==> src/rtl/cbus_req_arbiter.sv <==
// Two-master (ibus/dbus) request arbiter in front of the MMU virtual port.
// Holds one grant per transaction and inserts a one-cycle drain gap after each response.
package cbus_pkg;
  localparam int unsigned ADDR_W = 32;
  localparam int unsigned DATA_W = 32;
  localparam int unsigned STRB_W = DATA_W / 8;

  typedef struct packed {
    logic              valid;
    logic              write;
    logic [ADDR_W-1:0] addr;
    logic [DATA_W-1:0] wdata;
    logic [STRB_W-1:0] wstrb;
  } cbus_req_t;

  typedef struct packed {
    logic              ready;
    logic              last;
    logic [DATA_W-1:0] data;
  } cbus_resp_t;
endpackage

module cbus_req_arbiter
  import cbus_pkg::*;
#(
  parameter int unsigned STARVE_LIMIT = 4,
  parameter int unsigned CNT_W        = 3
) (
  input  logic       clk,
  input  logic       rst,
  input  cbus_req_t  ireq,
  output cbus_resp_t iresp,
  input  cbus_req_t  dreq,
  output cbus_resp_t dresp,
  output cbus_req_t  oreq,
  input  cbus_resp_t oresp
);

  localparam logic [CNT_W-1:0] LIMIT = CNT_W'(STARVE_LIMIT);

  typedef enum logic [1:0] {
    S_IDLE    = 2'd0,
    S_GRANT_I = 2'd1,
    S_GRANT_D = 2'd2,
    S_DRAIN   = 2'd3
  } state_t;

  state_t           r_state;
  state_t           w_state_nxt;
  logic [CNT_W-1:0] r_starve_cnt;
  logic [CNT_W-1:0] w_starve_cnt_nxt;
  logic             r_ivalid;
  logic             r_dvalid;
  logic             w_done;

  // State, starvation counter and the sampled request valids used by the IDLE decision
  always_ff @(posedge clk or posedge rst) begin
    if (rst) begin
      r_state      <= S_IDLE;
      r_starve_cnt <= '0;
      r_ivalid     <= 1'b0;
      r_dvalid     <= 1'b0;
    end else begin
      r_state      <= w_state_nxt;
      r_starve_cnt <= w_starve_cnt_nxt;
      r_ivalid     <= ireq.valid;
      r_dvalid     <= dreq.valid;
    end
  end

  assign w_done = oresp.ready && oresp.last;

  // Next-state decision and combinational request/response routing
  always_comb begin
    w_state_nxt      = r_state;
    w_starve_cnt_nxt = r_starve_cnt;
    oreq             = '0;
    iresp            = '0;
    dresp            = '0;
    case (r_state)
      S_IDLE: begin
        if (!r_ivalid) begin
          w_starve_cnt_nxt = '0;
        end
        // The dbus branch is only taken with ibus pending while below LIMIT, so +1 saturates.
        if (r_dvalid && (!r_ivalid || (r_starve_cnt < LIMIT))) begin
          w_state_nxt = S_GRANT_D;
          if (r_ivalid) begin
            w_starve_cnt_nxt = r_starve_cnt + CNT_W'(1);
          end
        end else if (r_ivalid) begin
          w_state_nxt      = S_GRANT_I;
          w_starve_cnt_nxt = '0;
        end
      end
      S_GRANT_I: begin
        oreq  = ireq;
        iresp = oresp;
        if (w_done) begin
          w_state_nxt = S_DRAIN;
        end
      end
      S_GRANT_D: begin
        oreq  = dreq;
        dresp = oresp;
        if (w_done) begin
          w_state_nxt = S_DRAIN;
        end
      end
      S_DRAIN: begin
        w_state_nxt = S_IDLE;
      end
      default: begin
        w_state_nxt = S_IDLE;
      end
    endcase
    if (rst) begin
      oreq  = '0;
      iresp = '0;
      dresp = '0;
    end
  end

endmodule
==> config.mk <==
export PLATFORM = ihp-sg13g2
export DESIGN_NAME = cbus_req_arbiter
export DESIGN_NICKNAME = d
export VERILOG_FILES = /design/src/rtl/cbus_req_arbiter.sv
export SDC_FILE = /design/constraint.sdc
export NUM_CORES = 1
export LEC_CHECK = 0
export ABC_CLOCK_PERIOD_IN_PS = 1100
export BUFFER_PORTS_ARGS = -buffer_cell sg13g2_buf_2
export CORE_ASPECT_RATIO = 0.9
export CORE_UTILIZATION = 36
export DETAILED_ROUTE_END_ITERATION = 6
export PLACE_DENSITY = 0.88
export REMOVE_ABC_BUFFERS = 1
export SETUP_SLACK_MARGIN = 0.05
export SLEW_MARGIN = 20
export SYNTH_ARGS = -nofsm -noshare
export SYNTH_HDL_FRONTEND = slang
export SYNTH_SLANG_ARGS = --single-unit
==> constraint.sdc <==
create_clock -name clk -period 1.1 [get_ports clk]
set_input_delay 0.055 -clock clk [delete_from_list [all_inputs] [get_ports clk]]
set_output_delay 0.055 -clock clk [all_outputs]
set_load 0.02 [all_outputs]
==> flow_metrics.env, run 1 <==
export IMPL_syn_inst=312
export IMPL_num_vias=3909
export IMPL_num_rows=23
export IMPL_p_total_w=0.00583
export IMPL_antenna_found_initial=0
export IMPL_metal4_length_um=1460
export IMPL_drc=0
export IMPL_drt_total_wl_um=20600
export IMPL_synth_most_common_cell="nor2_1"
export IMPL_yosysUniqueCellTypes=19
export IMPL_power_leakage_nw=193
export IMPL_rsz0062_at_grt="yes"
export IMPL_grt_usage_pct=14.2
export IMPL_metal3_length_um=7160
export IMPL_skew_ns=0.000493
export IMPL_violations="setup timing"
export IMPL_design_core_area_mm2=0.00885
export IMPL_ant_nets=0
export IMPL_setup_violations=2
export IMPL_antenna_cells=0
export IMPL_finalMaxSlewViolations=0
export IMPL_worstMarginPinSlew_ns=0.192
export IMPL_synthTopCellsByArea="nor2_1, a22oi_1, dfrbpq_1"
export IMPL_dieWidth_um=137
export IMPL_drv_fanout=0
export IMPL_worstPathRequired_ns=1.04
export IMPL_grt_max_degree=9
export IMPL_yosys_area_top_type_share_pct=29.8
export IMPL_cts_buffer_depth=2
export IMPL_clk_pin_slew_ns=0.03
export IMPL_netlist_area_mm2=0.00339
export IMPL_ff_latch_area_um2=347
export IMPL_dieArea_mm2=0.0175
export IMPL_final_hold_viol_count=0
export IMPL_end_kind="output port"
export IMPL_dp_hpwl_um=17100
export IMPL_start_util_pct=38.4
export IMPL_yosysSeqAreaShare_pct=10.1
export IMPL_clk_latency_ns=0.16
export IMPL_cp_start_kind="register"
export IMPL_cts_buffers=3
export IMPL_synthToLayoutAreaGrowth_pct=108
export IMPL_dp_cells=650
export IMPL_drtIter0Drc=390
export IMPL_grt_pass1_wl_um=27300
export IMPL_htree_levels=1
export IMPL_crit_arrival_ns=1.07
export IMPL_routed_via_density=5.76
export IMPL_metal2_length_um=11800
export IMPL_fin_crit_sh_pct=103
export IMPL_drive_gt1_share_pct=55.4
export IMPL_dr_pass1_iters=5
export IMPL_wl_per_cell_um=30.4
export IMPL_yosysTopAreaCell="nor2_1"
export IMPL_cp_max_fo=8
export IMPL_synth_area_per_cell_um2=10.9
export IMPL_max_freq_mhz=886
export IMPL_grt_pass1_vias=3449
export IMPL_gp_congestion=0.674
export IMPL_ys_ff_latch=7
export IMPL_die_h_um=127
export IMPL_io_buffers=313
export IMPL_min_period_ns=1.13
export IMPL_synthTopCellsByCount="nor2_1, a22oi_1, nand2_1, buf_4, buf_8"
export IMPL_setup_slack_ns=-0.0290
export IMPL_hp_class="input port to register"
export IMPL_multi_input_area_mm2=0.00229
export IMPL_nets=856
export IMPL_cts_tree="done"
export IMPL_place_area_mm2=0.00604
export IMPL_cts_sinks=7
export IMPL_crit_type="register to output port"
export IMPL_slew_limit_headroom_pct=92.4
export IMPL_root_buffer="buf_4"
export IMPL_ys_warn_count=1
export IMPL_fin_cells=679
export IMPL_final_cell_area_mm2=0.00705
export IMPL_grt_overflow_total=0
export IMPL_ir_worst_vdd_mv=13.9
export IMPL_ys_flop_type="dfrbpq_1"
export IMPL_status="complete, but fails checks"
export IMPL_cap_violations=0
export IMPL_tapCellCount=0
export IMPL_nFillCells=397
export IMPL_io_pins=314
export IMPL_powerDensity_mw_per_mm2=828
==> worst max-delay path, cell delays in order (launching register included) <==
cell and delay, ns:
dfrbpq_2 0.19, buf_1 0.07, nor2b_2 0.06, buf_8 0.11, buf_16 0.08, buf_8 0.07, a22oi_1 0.11, nor2_2 0.11
buf_8 0.10
==> final timing paths <==
kind,to,slack [ns],from,cells past startpoint
max,oreq[64],-0.03,r_state[1],8
min,r_state[0],0.08,oresp[32],3
max reg2reg,r_starve_cnt[1],0.21,r_state[0],5
min reg2reg,r_starve_cnt[2],0.33,r_starve_cnt[2],2
max in group asynchronous,r_dvalid,0.60,rst,4
min in group asynchronous,r_state[0],0.48,rst,4
==> report_power, final <==
| group | internal, W | total [W] | switching (W) |
|---|---|---|---|
| Sequential | 0.000447 | 0.000492 | 0.0000444 |
| Clock | 0.000102 | 0.000163 | 0.0000605 |
| Combinational | 0.00269 | 0.00518 | 0.00249 |
==> layout make-up <==
cell class                 count  area share (%)
clock buffer                   3           0.618
inverter                       1           0.103
clock inverter                 1          0.0772
multi-input combinational    267            32.5
timing repair buffer         400            61.8
sequential                     7            4.92
==> cell usage in the layout (no fill, tap or decap), types with 5 or more instances in the layout <==
cell / Yosys / layout
nor2_2: 0 / 10
nor2_1: 139 / 129
buf_4: 11 / 8
nand2_1: 35 / 35
buf_16: 7 / 11
dfrbpq_1: 7 / 5
buf_8: 11 / 25
o21ai_1: 7 / 7
buf_2: 1 / 316
a22oi_1: 70 / 70
buf_1: 7 / 41
==> cell families after synthesis <==
kind of cell | synth area share (%)
DFF | 10.1
and+or+nand+nor | 41.1
buffers and inverters | 23.7
AOI/OAI and AO/OA | 25.1
==> repair_timing <==
item                                    in CTS  in global routing
hold buffers                                 2                  0
pin swaps                                    6                 41
setup buffers                                8                 16
hold endpoints to repair                     2                  0
gates resized for setup                     35                 50
endpoints found under the setup margin      91                 93
==> state kept, by name, summed over array words and instances (netlist names) <==
signal and count:
r_ivalid 1, r_state 2, r_starve_cnt 3, r_dvalid 1
==> routing by layer <==
metal | global-route usage [%] | share of wire (%)
Metal4 | 0.633 | 7.1
Metal5 | 0 | 0.73
Metal3 | 18.2 | 35
Metal2 | 41.5 | 57
==> through the flow <==
stage	setup slack (ns)	utilization, %	hold slack (ns)	setup TNS [ns]
detailed placement	0.0131	68.3	0.156	0
global route	-0.0805	79.7	0.100	-1.12
global placement	0.0754	68.2	0.154	0
CTS	0.0215	73.0	0.0865	0
floorplan	-0.416	-	0.0872	-33.42
finish	-0.0290	79.7	0.0837	-0.0309
Note: power is estimated with default switching activity, not from simulation.
==> run 2: changes to the inputs <==
--- a/config.mk
+++ b/config.mk
@@ -8,9 +8,11 @@
 export ABC_CLOCK_PERIOD_IN_PS = 1100
 export BUFFER_PORTS_ARGS = -buffer_cell sg13g2_buf_2
 export CORE_ASPECT_RATIO = 0.9
+export CORE_MARGIN = 22
 export CORE_UTILIZATION = 36
 export DETAILED_ROUTE_END_ITERATION = 6
 export PLACE_DENSITY = 0.88
+export RECOVER_POWER = 50
 export REMOVE_ABC_BUFFERS = 1
 export SETUP_SLACK_MARGIN = 0.05
 export SLEW_MARGIN = 20
==> run 2 against run 1 <==
The run still ends with setup timing unresolved; clock skew is 0.0029 ns higher; non-clock buffer count is 5 higher; sequential cell count stayed put; design area is 8.9% higher; largest power group unchanged; sequential share of layout area is 0.40 points lower; global-route usage is 0.96 points lower; die area is 14% higher.
==> flow_metrics.env, run 2 (synthesis results as in run 1) <==
export IMPL_drc=0
export IMPL_powerDensity_mw_per_mm2=802
export IMPL_antenna_cells=0
export IMPL_antenna_found_initial=0
export IMPL_io_buffers=313
export IMPL_p_total_w=0.00616
export IMPL_dieArea_mm2=0.0199
export IMPL_crit_arrival_ns=1.15
export IMPL_clk_latency_ns=0.16
export IMPL_nets=861
export IMPL_crit_top_cell="buf_2"
export IMPL_dp_cells=652
export IMPL_num_vias=3922
export IMPL_cts_sinks=7
export IMPL_root_buffer="buf_4"
export IMPL_setup_slack_ns=-0.110
export IMPL_rsz0062_at_grt="yes"
export IMPL_cts_buffers=3
export IMPL_cts_tree="done"
export IMPL_design_core_area_mm2=0.00928
export IMPL_place_area_mm2=0.00593
export IMPL_cap_violations=0
export IMPL_ant_nets=0
export IMPL_drtIter0Drc=356
export IMPL_ir_worst_vdd_mv=14.4
export IMPL_drt_total_wl_um=22500
export IMPL_die_h_um=136
export IMPL_dp_hpwl_um=18100
export IMPL_largest_register_ffs=3
export IMPL_hold_start="oresp[32]"
export IMPL_setup_violations=37
export IMPL_final_common_cell="buf_2"
export IMPL_place_ws_ns=-0.0222
export IMPL_fin_crit_sh_pct=110
export IMPL_skew_ns=0.00337
export IMPL_start_util_pct=36.6
export IMPL_dieWidth_um=146
export IMPL_cpMaxStageDelayCell="dfrbpq_2"
export IMPL_slew_limit_headroom_pct=91.5
export IMPL_fin_cells=684
export IMPL_cp_start_kind="register"
export IMPL_regMostFlops="r_starve_cnt"
export IMPL_nFillCells=391
export IMPL_largest_registers="r_starve_cnt: 3 flops, r_state: 2 flops"
export IMPL_final_cell_mix="buf_2, nor2_1, a22oi_1"
export IMPL_cts_buffer_depth=2
export IMPL_grt_usage_pct=13.2
export IMPL_power_leakage_nw=203
export IMPL_clk_pin_slew_ns=0.04
export IMPL_dr_pass1_iters=4
export IMPL_synthToLayoutAreaGrowth_pct=126
export IMPL_r2r_start="r_state[0]"
export IMPL_max_freq_mhz=827
export IMPL_final_cell_area_mm2=0.00767
export IMPL_routed_via_density=5.73
export IMPL_crit_chain="nor2b_2, buf_2, buf_8, buf_16, buf_1, a22oi_1, nor2_1, buf_2"
export IMPL_critPathTopFamily="buffers and inverters"
export IMPL_drive_gt1_share_pct=59.5
export IMPL_status="complete, but fails checks"
export IMPL_worstMarginPinSlew_ns=0.214
export IMPL_wl_per_cell_um=32.9
export IMPL_grt_pass1_wl_um=28100
export IMPL_tapCellCount=0
export IMPL_violations="setup timing"
export IMPL_crit_type="register to output port"
export IMPL_cp_max_fo=7
export IMPL_gp_congestion=0.665
export IMPL_min_period_ns=1.21
export IMPL_finalMaxSlewViolations=0
export IMPL_final_hold_viol_count=0
export IMPL_worstPathRequired_ns=1.04
export IMPL_crit_start="r_state[0]"
export IMPL_hp_class="input port to register"
export IMPL_io_pins=314
export IMPL_end_kind="output port"
export IMPL_grt_max_degree=9
export IMPL_max_stage_delay_ns=0.20
export IMPL_drv_fanout=0
export IMPL_htree_levels=1
export IMPL_grt_pass1_vias=3507
export IMPL_grt_overflow_total=0
export IMPL_num_rows=24
export IMPL_critPathBufInv=5
## run 2: cell type report
class	count	area [µm²]	share of cell area, %
clock inverter	1	5.44	0.0709
timing repair buffer	405	4890	63.8
sequential	7	347	4.52
multi-input combinational	267	2380	31.0
clock buffer	3	43.5	0.568
inverter	1	5.44	0.0709
## run 2: worst paths after layout
kind / to / slack (ns) / depth (start not counted)
worst max-delay path: oreq[34] / -0.11 / 8
worst min-delay path: r_state[0] / 0.1 / 3
worst max register to register: r_state[1] / 0.16 / 7
worst min register to register: r_starve_cnt[2] / 0.32 / 2
max in group asynchronous: r_starve_cnt[2] / 0.35 / 4
min in group asynchronous: r_state[0] / 0.72 / 4
## run 2: worst reg2reg max path, delay by kind of cell, from the launching register on
family                 cells  stage delay [ns]
AOI/OAI and AO/OA          1             0.07
buffers and inverters      4             0.31
DFF                        1             0.20
and+or+nand+nor            2             0.21
## run 2: repair_timing
| action | CTS | global route |
|---|---|---|
| endpoints found under the setup margin | 87 | 125 |
| hold buffers | 2 | 0 |
| cloned | 0 | 0 |
| endpoints found under the hold margin | 2 | 0 |
| pin swaps | 36 | 61 |
| resized for setup | 50 | 126 |
| setup buffers | 17 | 11 |
## run 2: power by group
part	internal, W	switching (W)
registers	0.000447	0.0000494
logic	0.00290	0.00260
clock network	0.000102	0.0000608
## run 2: routing by layer
| layer | GRT usage (%) | routed length, µm |
|---|---|---|
| Metal5 | 0 | 0 |
| Metal4 | 0.462 | 1250 |
| Metal3 | 17.9 | 8080 |
| Metal2 | 37.4 | 13200 |
## run 2: per-stage QoR
step                      utilization [%]  TNS (ns)  hold WS [ns]
after global routing                 82.7     -6.09         0.119
after global placement               63.8         0         0.153
after CTS                            69.4   -0.0328        0.0883
after detailed placement             63.9   -0.0498         0.156
final                                82.7    -0.880        0.0975
after floorplan                         -    -33.42        0.0872
==> run 3: changes to the inputs <==
--- a/config.mk
+++ b/config.mk
@@ -9,9 +9,9 @@
 export BUFFER_PORTS_ARGS = -buffer_cell sg13g2_buf_2
 export CORE_ASPECT_RATIO = 0.9
 export CORE_MARGIN = 22
-export CORE_UTILIZATION = 36
+export CORE_UTILIZATION = 35
 export DETAILED_ROUTE_END_ITERATION = 6
-export PLACE_DENSITY = 0.88
+export PLACE_DENSITY = 0.95
 export RECOVER_POWER = 50
 export REMOVE_ABC_BUFFERS = 1
 export SETUP_SLACK_MARGIN = 0.05
==> run 3 against run 2 <==
The run now ends clean; sequential share of layout area is 0.65 points higher; maximum frequency rose by 10%; register-to-register slack better by 0.06 ns; critical endpoint is now oreq[32]; utilization shrank 11 points; worst hold slack got worse by 0.010 ns; clock power is 2% higher; largest cell class unchanged; clock-buffer cell count unchanged; total power fell by 12%; clock skew decreased by 0.0022 ns; first-iteration DRC count shrank 13%; global-route usage fell by 0.24 points.
==> flow_metrics.env, run 3 (synthesis results as in run 1) <==
export IMPL_cts_sinks=7
export IMPL_routed_via_density=5.62
export IMPL_min_path_cells=3
export IMPL_start_util_pct=36.1
export IMPL_drive_gt1_share_pct=55.3
export IMPL_dieArea_mm2=0.0203
export IMPL_hp_class="input port to register"
export IMPL_combPwrFrac_pct=87.8
export IMPL_tapCellCount=0
export IMPL_antenna_found_initial=0
export IMPL_num_vias=3718
export IMPL_seq_power_share_pct=9.1
export IMPL_crit_type="register to output port"
export IMPL_clk_latency_ns=0.16
export IMPL_ir_worst_vdd_mv=14.8
export IMPL_p_sw_w=0.00249
export IMPL_wl_per_cell_um=31.5
export IMPL_metal2_length_um=11800
export IMPL_r2r_end="r_starve_cnt[1]"
export IMPL_r2r_setup_slack_ns=0.22
export IMPL_place_area_mm2=0.00592
export IMPL_hold_start="oresp[32]"
export IMPL_gp_congestion=0.673
export IMPL_grt_overflow_total=0
export IMPL_fin_crit_sh_pct=100
export IMPL_worstMarginPinSlew_ns=0.202
export IMPL_min_period_ns=1.10
export IMPL_cp_max_fo=8
export IMPL_grt_pass1_wl_um=28400
export IMPL_root_buffer="buf_4"
export IMPL_antenna_cells=0
export IMPL_status="finished clean"
export IMPL_final_cell_area_mm2=0.00671
export IMPL_power_leakage_nw=242
export IMPL_r2r_start="r_state[1]"
export IMPL_metal4_length_um=1390
export IMPL_worstPathRequired_ns=1.04
export IMPL_ant_nets=0
export IMPL_cts_tree="done"
export IMPL_nets=839
export IMPL_final_hold_viol_count=0
export IMPL_final_cell_mix="buf_2, nor2_1, a22oi_1"
export IMPL_largest_registers="r_starve_cnt: 3 flops, r_state: 2 flops"
export IMPL_powerDensity_mw_per_mm2=804
export IMPL_grt_max_degree=9
export IMPL_p_total_w=0.00539
export IMPL_dp_hpwl_um=18100
export IMPL_final_common_cell="buf_2"
export IMPL_synthToLayoutAreaGrowth_pct=97.6
export IMPL_drv_fanout=0
export IMPL_cap_violations=0
export IMPL_regMostFlops="r_starve_cnt"
export IMPL_io_buffers=313
export IMPL_holdPathEnd="r_state[1]"
export IMPL_dp_cells=648
export IMPL_io_pins=314
export IMPL_ff2ff_path_depth=5
export IMPL_grt_usage_pct=13.0
export IMPL_htree_levels=1
export IMPL_clk_pin_slew_ns=0.04
export IMPL_setup_violations=0
export IMPL_cts_buffers=3
export IMPL_crit_arrival_ns=1.04
export IMPL_grt_pass1_vias=3419
export IMPL_dr_pass1_iters=4
export IMPL_max_freq_mhz=909
export IMPL_sw_frac_of_total_pct=46.2
export IMPL_metal3_length_um=7730
export IMPL_die_h_um=137
export IMPL_dieWidth_um=148
export IMPL_drt_total_wl_um=20900
export IMPL_num_rows=24
export IMPL_design_core_area_mm2=0.00941
export IMPL_skew_ns=0.00120
export IMPL_cp_start_kind="register"
export IMPL_finalMaxSlewViolations=0
export IMPL_drc=0
export IMPL_fin_cells=662
export IMPL_end_kind="output port"
export IMPL_slew_limit_headroom_pct=92.0
export IMPL_power_share_clock_pct=3.1
export IMPL_largest_register_ffs=3
export IMPL_rsz0062_at_grt="yes"
export IMPL_drtIter0Drc=310
export IMPL_cts_buffer_depth=2
export IMPL_p_int_w=0.00290
-- run 3: cell count changes in the layout (fill, tap and decap cells not counted), sizes merged --
cell / before / now
buf: 406 / 384
-- run 3: area by class of cell --
| cell class | count | area [µm²] |
|---|---|---|
| Clock buffer | 3 | 43.5 |
| Clock inverter | 1 | 5.44 |
| Fill cell | 457 | 2700 |
| Inverter | 1 | 5.44 |
| Multi-Input combinational cell | 267 | 2280 |
| Sequential cell | 7 | 347 |
| Timing Repair Buffer | 383 | 4030 |
-- run 3: worst max-delay path by stage --
stage	end	cells past startpoint	slack, ns	start
after global routing	oreq[4]	6	-0.06	r_state[1]
after CTS	oreq[29]	7	0.03	r_state[1]
after detailed placement	oreq[57]	6	0.05	r_state[1]
after floorplan	oreq[0]	3	-0.42	r_state[0]
final	oreq[32]	6	0.0001	r_state[1]
after global placement	oreq[63]	6	0.09	r_state[0]
-- run 3: through the flow --
step	setup slack, ns	hold slack [ns]	util (%)	TNS (ns)
5_1_grt	-0.0604	0.102	71.3	-1.01
3_3_place_gp	0.0869	0.154	62.9	0
3_5_place_dp	0.0458	0.155	62.9	0
4_1_cts	0.0260	0.0894	66.7	0
2_1_floorplan	-0.416	0.0872	-	-33.42
6_report	0.000112	0.0870	71.3	0
-- run 3: power by group through the flow --
stage | logic (W) | clock network, W | registers (W)
2_1_floorplan | 0.00177 | 0 | 0.000511
3_3_place_gp | 0.00338 | 0 | 0.000482
3_5_place_dp | 0.00351 | 0 | 0.000488
4_1_cts | 0.00407 | 0.000169 | 0.000485
5_1_grt | 0.00500 | 0.000183 | 0.000495
6_report | 0.00473 | 0.000167 | 0.000489
-- run 3: layer usage --
layer	up-vias	track usage (%)	part of all wire, %
Metal1	1772	-	-
Metal2	1743	36.0	56
Metal5	-	0	0
Metal3	203	17.4	37
Metal4	0	0.694	6.7
-- run 3: what timing repair did --
item / CTS / global route
setup endpoints to repair: 115 / 122
gates resized for setup: 51 / 42
hold endpoints to repair: 2 / 0
pin swaps: 3 / 38
setup buffers: 6 / 3
hold buffers: 2 / 0
gates cloned: 0 / 0
-- run 3: worst max-delay path, cell delays in order (launching register included) --
cell and delay, ns:
dfrbpq_2 0.19, nor2b_2 0.19, buf_8 0.14, buf_16 0.08, a22oi_1 0.07, nor2_1 0.09, buf_2 0.13
